===== src/rtl/mux_nto1_stream.sv =====
// N-channel valid/ready stream multiplexer with a registered output beat.
// MODE 0 uses a loaded select, MODE 1 round-robins among valid channels.
module mux_nto1_stream #(
  parameter int N_CH   = 4,
  parameter int DATA_W = 8,
  parameter int SEL_W  = 2,
  parameter int MODE   = 0
) (
  input  logic                     clk_in,
  input  logic                     rst_n_in,
  input  logic [N_CH*DATA_W-1:0]   data_in,
  input  logic [N_CH-1:0]          valid_in,
  output logic [N_CH-1:0]          ready_out,
  input  logic [SEL_W-1:0]         sel_in,
  input  logic                     sel_load_in,
  output logic [DATA_W-1:0]        data_out,
  output logic                     valid_out,
  input  logic                     ready_in,
  output logic [SEL_W-1:0]         cur_sel_out,
  output logic                     err_out
);

  logic [DATA_W-1:0] r_data;
  logic              r_valid;
  logic [SEL_W-1:0]  r_cur_sel;
  logic              r_err;

  logic              w_can_take;
  logic [N_CH-1:0]   w_hit;
  logic [DATA_W-1:0] w_sel_data;
  logic              w_sel_valid;
  logic              w_accept;
  logic              w_sel_ok;
  logic [2*N_CH-1:0] w_dbl;
  logic              w_found;
  logic [SEL_W-1:0]  w_next;
  int                w_idx;

  assign w_can_take = !r_valid || ready_in;

  for (genvar g = 0; g < N_CH; g++) begin : g_lane
    assign w_hit[g]     = (r_cur_sel == SEL_W'(g));
    assign ready_out[g] = rst_n_in && w_can_take && w_hit[g];
  end

  // one-hot select over lanes keeps every index inside N_CH
  always_comb begin
    w_sel_data  = '0;
    w_sel_valid = 1'b0;
    for (int i = 0; i < N_CH; i++) begin
      if (w_hit[i]) begin
        w_sel_data  = data_in[i*DATA_W +: DATA_W];
        w_sel_valid = valid_in[i];
      end
    end
  end

  assign w_accept = w_sel_valid && w_can_take;
  assign w_sel_ok = int'(sel_in) < N_CH;

  // bit j of the rotated vector is the valid of channel cur_sel+1+j (mod N_CH)
  assign w_dbl = {valid_in, valid_in} >> ((SEL_W+1)'(r_cur_sel) + (SEL_W+1)'(1));

  always_comb begin
    w_found = 1'b0;
    w_next  = r_cur_sel;
    w_idx   = 0;
    for (int j = N_CH - 1; j >= 0; j--) begin
      if (w_dbl[j]) begin
        w_found = 1'b1;
        w_idx   = int'(r_cur_sel) + 1 + j;
        if (w_idx >= N_CH) w_idx = w_idx - N_CH;
        w_next  = SEL_W'(w_idx);
      end
    end
  end

  always_ff @(posedge clk_in or negedge rst_n_in) begin
    if (!rst_n_in) begin
      r_data    <= '0;
      r_valid   <= 1'b0;
      r_cur_sel <= '0;
      r_err     <= 1'b0;
    end else begin
      if (w_accept) begin
        r_data  <= w_sel_data;
        r_valid <= 1'b1;
      end else if (ready_in) begin
        r_valid <= 1'b0;
      end
      if (MODE == 0) begin
        if (sel_load_in) begin
          if (w_sel_ok) r_cur_sel <= sel_in;
          else          r_err     <= 1'b1;
        end
      end else if ((w_accept || !w_sel_valid) && w_found) begin
        r_cur_sel <= w_next;
      end
    end
  end

  assign data_out    = r_data;
  assign valid_out   = r_valid;
  assign cur_sel_out = r_cur_sel;
  assign err_out     = r_err;

endmodule


===== config.mk =====
export PLATFORM = ihp-sg13g2
export DESIGN_NAME = mux_nto1_stream
export DESIGN_NICKNAME = d
export VERILOG_FILES = /design/src/rtl/mux_nto1_stream.sv
export SDC_FILE = /design/constraint.sdc
export NUM_CORES = 1
export LEC_CHECK = 0
export ABC_AREA = 0
export BUFFER_PORTS_ARGS = -buffer_cell sg13g2_buf_2
export CORE_AREA = 18 18 81 84
export CTS_BUF_LIST = sg13g2_buf_4 sg13g2_buf_8 sg13g2_buf_16
export DETAILED_ROUTE_END_ITERATION = 10
export DIE_AREA = 0 0 99 102
export GPL_TIMING_DRIVEN = 0
export PLACE_DENSITY = 0.75
export SYNTH_ARGS = -nofsm -noshare
export SYNTH_HDL_FRONTEND = slang
export SYNTH_SLANG_ARGS = --single-unit

===== constraint.sdc =====
create_clock -name clk_in -period 1.3 [get_ports clk_in]
set_input_delay 0.39 -clock clk_in [delete_from_list [all_inputs] [get_ports clk_in]]
set_output_delay 0.39 -clock clk_in [all_outputs]
set_load 0.01 [all_outputs]

==> run metrics, run 1 <==
Critical Path Stages 5; via count around 580; Die Area ~0.01 mm2; reg2reg start cur_sel_out[1]$_DFFE_PN0P_; power after layout approximately 0.0011 W; IO Port Bufs 56; Clock Latency Late Sink between 150 and 200 ps; DR iter-0 viols 18; setup ws final 51.9 ps; DR vias/cell between 5 and 6; Starting Density 0.310; DRC 0; drt first pass iters 3; CP Launch Type input port; pin count of the biggest net entering global routing 9; Yosys warning count 1; syn_nets 95; worst r2r dst data_out[0]$_DFFE_PN0P_; CTS tree built; Slew Viols, Final 0; Synth Register Bits 11; Routed WL per cell 29.8 um; Worst Path Required 910 ps; Post-CTS Setup Bufs 0; first-pass GRT wire length ~5000 um; period utilization 0.960; Congestion Overflow GR 0; Rows 17; worst vdd ir between 0.005 and 0.006 V; minimum clock period about 1200 ps; max-fanout violation count 0; RD Place Congestion approximately 0.59; Place WS -102 ps; Clock Skews roughly 0.85 ps; cell area power density 590 mW/mm2; vias in the first global route between 600 and 700; Die Ht between 100 and 150 um; CP endpoint ready_out[3]; unrepaired setup endpoints after global routing false; detailed placer's ending HPWL between 3000 and 4000 um; Syn Area/Cell around 23 um2; Root Driver buf_4; Crit. End Element output pin; final setup vio count 0; layout cell share with drive strength beyond 1 0.583; mapped cell area roughly 0.0012 mm2; crit path kind in2out; Antenna Nets Post-Route 0; Setup Total Neg Slack 0 ps; worst slew pin tran between 150 and 200 ps; MaxCap Viol Count 0; final hold vios 0; Most common cell on crit path buf_2; Worst Hold Launch data_out[2]$_DFFE_PN0P_; register area share after synthesis 0.434; R2R Setup Slk about 320 ps; Layout Nets ~160; Distinct cells, synth 15; initial antenna violation count 0; TritonCTS Buffers 3; Gate Count Post-Synth 53; fmax 801 MHz; status complete, no violations; Worst R2R Path Depth 4; crit path max fanout 5; H-Tree Depth 1; Hold WC Path Type reg2reg; Clock Tree Buf Depth 2; Post-CTS Hold Buffers 0; IO Pins 58; overall routing resource usage 0.0475; Area Growth Syn to Fin 50.0%; # Taps 0; CTS sink cnt 11; Worst EP arrival 860 ps; static leakage 146 nW; Crit. Startpoint ready_in; chip width a little under 100 um; WL final approximately 3400 um; clock slew at reported path FFs about 40 ps; core area 0.00401 mm2; CP cell instances buf_2 -> nand2b_2 -> nand3_1 -> nor2_1 -> buf_2; max incr delay on CP roughly 120 ps; Hold Slack roughly 320 ps; Slew HR 0.932; Slowest cell on crit path nand3_1; Worst Path Buf+Inv 2; family with the most delay on the worst path simple AND/OR/NAND/NOR gates; Ant. Diodes 0
-- cell families (layout without fill, tap and decap cells) --
logic type      after synthesis  count (layout)  share of synthesized area
buf+inv                       6              68                     0.0482
simple gates                 14              14                     0.0980
flops                        11              11                      0.434
other cells                   1               1                    0.00585
mux                          18              18                      0.392
compound gates                3               3                     0.0219
-- sequential cells by signal, indices dropped and copies added (netlist names) --
| signal | flops |
|---|---|
| data_out | 8 |
| valid_out | 1 |
| cur_sel_out | 2 |
-- what timing repair did --
action	4_1_cts	5_1_grt
endpoints found under the setup margin	4	1
pin swaps	2	2
gates resized for setup	10	1
-- synthesized netlist by cell type --
master    number  area (um2)
buf_2          2        18.1
nor2_1         4        29.0
buf_1          1        7.26
mux2_1        10         181
mux4_1         8         305
nand3_1        3        27.2
nor3_1         2        18.1
nand2_1        3        21.8
buf_8          1        23.6
nand2_2        1        10.9
o21ai_1        3        27.2
nand2b_2       1        14.5
dfrbpq_1      11         539
tielo          1        7.26
inv_1          2        10.9
-- layer usage --
layer / vias up / global-route usage / wire [um]
Metal2: 244 / 0.119 / 1890
Metal1: 338 / - / -
Metal4: 0 / 0 / 0
Metal3: 0 / 0.0751 / 1540
Metal5: - / 0 / 0
-- worst min-delay path by stage --
stage	to	depth (start not counted)
after floorplan	valid_out$_DFFE_PN0P_	2
after global placement	data_out[7]$_DFFE_PN0P_	1
after detailed placement	data_out[6]$_DFFE_PN0P_	1
after CTS	data_out[6]$_DFFE_PN0P_	1
after global routing	data_out[1]$_DFFE_PN0P_	1
final	data_out[2]$_DFFE_PN0P_	1
-- through the flow --
stage / area [um2] / util / instances
2_1_floorplan: 1240 / - / 53
3_3_place_gp: 1750 / 0.436 / 109
3_5_place_dp: 1780 / 0.443 / 113
4_1_cts: 1850 / 0.462 / 115
5_1_grt: 1860 / 0.464 / 115
6_report: 1860 / 0.464 / 115
-- cell usage in the layout (no fill, tap or decap) --
cell	count
nand2_2	1
nor3_1	2
buf_1	2
mux4_1	8
nand2_1	3
mux2_1	10
nand2b_2	1
inv_1	3
tielo	1
o21ai_1	3
buf_8	4
dfrbpq_1	9
dfrbpq_2	2
buf_4	3
nand3_1	3
nor2_1	4
buf_2	56
-- where the power goes --
part           switching [W]  total (W)  internal, W
clock network      0.0000686   0.000156    0.0000870
registers          0.0000358   0.000619     0.000584
logic               0.000118   0.000324     0.000206
total               0.000223    0.00110     0.000876
-- layout make-up --
type / instances / area [um2]
Buffer: 2 / 30.8
Multi-Input combinational cell: 35 / 635
Fill cell: 251 / 2150
Clock buffer: 3 / 43.5
Tie cell: 1 / 7.26
Clock inverter: 1 / 5.44
Sequential cell: 11 / 543
Timing Repair Buffer: 60 / 586
Inverter: 2 / 10.9
Power figures use the tool's default switching activity.
==> inputs of run 2 (changes only) <==
--- a/config.mk
+++ b/config.mk
@@ -12,7 +12,7 @@
 export DETAILED_ROUTE_END_ITERATION = 10
 export DIE_AREA = 0 0 99 102
 export GPL_TIMING_DRIVEN = 0
-export PLACE_DENSITY = 0.75
+export PLACE_DENSITY = 0.77
 export SYNTH_ARGS = -nofsm -noshare
 export SYNTH_HDL_FRONTEND = slang
 export SYNTH_SLANG_ARGS = --single-unit
==> constraint.sdc (replaced) <==
create_clock -name clk_in -period 1.13 [get_ports clk_in]
set_input_delay 0.339 -clock clk_in [delete_from_list [all_inputs] [get_ports clk_in]]
set_output_delay 0.339 -clock clk_in [all_outputs]
set_load 0.01 [all_outputs]
==> run metrics, run 2 (synthesis gave the netlist of run 1 again) <==
Starting Density 0.310; WL final roughly 3600 um; Crit. End Element output pin; initial antenna violation count 0; detailed placer's ending HPWL between 3000 and 4000 um; Ant. Diodes 0; Clock Tree Buf Depth 2; Hold WC Path Type reg2reg; TritonCTS Buffers 3; minimum clock period roughly 1100 ps; Slew HR 0.947; CTS sink cnt 11; H-Tree Depth 1; CTS tree built; overall routing resource usage 0.0490; Post-CTS Hold Buffers 0; Rows 17; Worst Path Required 790 ps; IO Port Bufs 56; Finished Layout Cells roughly 130; Worst EP arrival 810 ps; final setup vio count 2; first-pass GRT wire length 5180 um; final hold vios 0; commonest non-fill, non-tap cell in the layout buf_2; worst vdd ir 0.00389 V; Congestion Overflow GR 0; cell area power density 640 mW/mm2; unrepaired setup endpoints after global routing true; RD Place Congestion about 0.54; failing checks setup timing; clock slew at reported path FFs 40 ps; max-fanout violation count 0; Slew Viols, Final 0; worst slew pin tran about 130 ps; crit path kind in2out; drt first pass iters 3; CP Launch Type input port; chip width approximately 100 um; status complete, but fails checks; crit path max fanout 4; Routed WL per cell approximately 28 um; fill cell count between 200 and 250; DRC 0; max reg flops 8; Inst Count DP ~110; vias in the first global route approximately 700; Hold Slack 318 ps; layout cell share with drive strength beyond 1 0.550; R2R Setup Slk 120 ps; Clock Latency Late Sink about 170 ps; fmax a little under 900 MHz; Root Driver buf_4; most frequent cells in the layout buf_2 (56), buf_1 (14), mux2_1 (10), dfrbpq_1 (9), mux4_1 (8); pin count of the biggest net entering global routing 9; Layout Nets roughly 170; Antenna Nets Post-Route 0; # Taps 0; Clock Skews 3.41 ps; core area between 0.004 and 0.005 mm2; static leakage 138 nW; Area Growth Syn to Fin 65.2%; Die Area 0.0101 mm2; power after layout between 0.001 and 0.0015 W; Die Ht slightly above 100 um; DR vias/cell slightly above 5; via count about 650; setup ws final -15.4 ps; IO Pins 58; MaxCap Viol Count 0; period utilization 1.01; DR iter-0 viols 24
==> run 2: what timing repair did <==
| item | in CTS | in global routing |
|---|---|---|
| endpoints found under the setup margin | 7 | 12 |
| endpoints found under the hold margin | 0 | 0 |
| cloned | 0 | 0 |
| pin swaps | 2 | 4 |
| setup buffers | 6 | 9 |
| gates resized for setup | 13 | 5 |
==> run 2: through the flow <==
step	utilization	worst slack, ps	setup TNS (ps)	cell area [um2]
2_1_floorplan	-	126	0	1240
3_3_place_gp	0.436	-24.9	-94.2	1750
3_5_place_dp	0.443	-207	-776	1780
4_1_cts	0.483	-50.4	-225	1940
5_1_grt	0.511	-70.8	-172	2050
6_report	0.511	-15.4	-30.3	2050
==> run 2: layout make-up <==
class | count | area [um2] | share of cell area
plain buffers | 1 | 7.26 | 0.00354
clock buffers | 3 | 43.5 | 0.0212
clock inverters | 1 | 5.44 | 0.00265
inverters | 2 | 10.9 | 0.00531
multi-input cells | 35 | 646 | 0.315
flip-flops and latches | 11 | 543 | 0.265
tie cells | 1 | 7.26 | 0.00354
repair buffers | 75 | 787 | 0.384
==> run 2: routing by layer <==
layer	GRT usage	vias to the layer above	routed length, um
Metal1	-	368	-
Metal2	0.121	274	2010
Metal3	0.0788	9	1600
Metal4	0	0	37
Metal5	0	-	0
==> run 2: worst max-delay path, stage by stage <==
cell and delay (ps):
buf_16 50, nand2b_2 90, buf_1 80, nand2_2 60, nor3_1 80, buf_2 110
==> run 2: worst paths after layout <==
path                                            startpoint                       to  cells after the start
worst max-delay path                              ready_in             ready_out[0]                      6
worst min-delay path               data_out[6]$_DFFE_PN0P_  data_out[6]$_DFFE_PN0P_                      1
worst max register to register  cur_sel_out[1]$_DFFE_PN0P_  data_out[3]$_DFFE_PN0P_                      6
worst min register to register     data_out[6]$_DFFE_PN0P_  data_out[6]$_DFFE_PN0P_                      1
max in group asynchronous                         rst_n_in    valid_out$_DFFE_PN0P_                      4
min in group asynchronous                         rst_n_in  data_out[6]$_DFFE_PN0P_                      3
==> run 2: power breakdown <==
group | switching, W | internal, W | total [W]
registers | 0.0000369 | 0.000671 | 0.000708
clock network | 0.0000871 | 0.000100 | 0.000188
logic | 0.000150 | 0.000267 | 0.000417
total | 0.000274 | 0.00104 | 0.00131
==> inputs of run 3 (changes only) <==
==> constraint.sdc (replaced) <==
create_clock -name clk_in -period 0.95 [get_ports clk_in]
set_input_delay 0.285 -clock clk_in [delete_from_list [all_inputs] [get_ports clk_in]]
set_output_delay 0.285 -clock clk_in [all_outputs]
set_load 0.01 [all_outputs]
==> run metrics, run 3 (synthesis gave the netlist of run 1 again) <==
status complete, but fails checks; failing checks setup timing; Slowest cell on crit path nand3_1; Slew HR 0.933; CTS tree built; H-Tree Depth 1; clock slew at reported path FFs around 40 ps; first-pass GRT wire length 5270 um; IO Port Bufs 56; CTS sink cnt 11; Clock Tree Buf Depth 2; Hold Slack 277 ps; Antenna Nets Post-Route 0; setup ws final -134 ps; chip width around 99 um; power after layout about 0.0016 W; cell area power density ~760 mW/mm2; Post-CTS Hold Buffers 0; routed wl Metal3 about 1700 um; Most common cell on crit path buf_2; IO Pins 58; worst slew pin tran between 150 and 200 ps; final hold vios 0; via count 667; unrepaired setup endpoints after global routing true; Starting Density 0.310; MaxCap Viol Count 0; worst vdd ir 0.00789 V; drt first pass iters 4; Hold WC Path Type in2reg; DR vias/cell about 5.1; most frequent cells in the layout buf_2 (57), buf_1 (14), mux2_1 (10), dfrbpq_1 (9), mux4_1 (8); crit path kind in2out; Place WS -358 ps; max incr delay on CP between 150 and 200 ps; WL final approximately 3900 um; Crit. End Element output pin; Congestion Overflow GR 0; Rows 17; overall routing resource usage 0.0496; Routed WL per cell 29.5 um; commonest non-fill, non-tap cell in the layout buf_2; Root Driver buf_4; layout cell share with drive strength beyond 1 0.573; vias in the first global route between 700 and 800; Worst EP arrival roughly 800 ps; static leakage 138 nW; CP cell instances buf_2 -> buf_8 -> nand3_1 -> nor2_1 -> buf_2; final setup vio count 4; max reg flops 8; core area roughly 0.004 mm2; max-fanout violation count 0; detailed placer's ending HPWL around 3100 um; Area Growth Syn to Fin 67.0%; DRC 0; Slew Viols, Final 0; CP Launch Type input port; period utilization 1.14; DR iter-0 viols between 40 and 50; initial antenna violation count 0; final core occ 0.517; Ant. Diodes 0; # Taps 0; TritonCTS Buffers 3; Die Area 0.0101 mm2; pin count of the biggest net entering global routing 9; Worst Path Required between 600 and 700 ps; fmax about 900 MHz; crit path max fanout 5; Clock Latency Late Sink approximately 170 ps; RD Place Congestion between 0.5 and 0.6; Clock Skews 0.562 ps; Die Ht 102 um; Metal4 wire len 35 um; Layout Nets around 170; Metal2 wire length between 2000 and 2500 um; minimum clock period 1080 ps
-- run 3: critical path: cells and delay by family --
family / cells / cell delay, ps
and+or+nand+nor: 2 / 260
buffers and inverters: 3 / 240
-- run 3: final timing paths --
| check | slack [ps] | cells past startpoint | startpoint | to |
|---|---|---|---|---|
| max | -130 | 5 | rst_n_in | ready_out[1] |
| min | 280 | 2 | sel_load_in | cur_sel_out[0]$_DFFE_PN0P_ |
| max reg2reg | 10 | 6 | cur_sel_out[1]$_DFFE_PN0P_ | data_out[2]$_DFFE_PN0P_ |
| min reg2reg | 320 | 1 | data_out[5]$_DFFE_PN0P_ | data_out[5]$_DFFE_PN0P_ |
| max in group asynchronous | 450 | 3 | rst_n_in | data_out[0]$_DFFE_PN0P_ |
| min in group asynchronous | 430 | 3 | rst_n_in | data_out[6]$_DFFE_PN0P_ |
-- run 3: per-stage QoR --
step                      TNS, ps  cells  cell area (um2)
after detailed placement    -2430    113             1780
after CTS                    -731    122             1970
after global placement       -791    109             1750
final                        -401    131             2070
after global routing         -869    131             2070
after floorplan                 0     53             1250
-- run 3: cell type report --
class	instances	area [um2]
multi-input combinational	35	653
timing repair buffer	75	742
inverter	2	23.6
fill	231	1940
clock buffer	3	43.5
buffer	3	54.4
sequential	11	543
clock inverter	1	5.44
tie	1	7.26
-- run 3: layer usage --
| metal | vias up | share of wire | GRT usage |
|---|---|---|---|
| Metal1 | 372 | - | - |
| Metal2 | 284 | 0.56 | 0.121 |
| Metal3 | 11 | 0.43 | 0.0814 |
| Metal4 | 0 | 0.0091 | 0 |
| Metal5 | - | 0 | 0 |
-- run 3: report_power, final --
group / total [W] / internal [W] / switching (W)
Sequential: 0.000843 / 0.000798 / 0.0000442
Combinational: 0.000518 / 0.000327 / 0.000191
Clock: 0.000216 / 0.000119 / 0.0000965
-- run 3: repair_timing --
action                                  in CTS  in global routing
endpoints found under the setup margin      13                 13
resized for setup                           17                 10
endpoints found under the hold margin        0                  0
pin swaps                                    3                  6
setup buffers                                6                 10
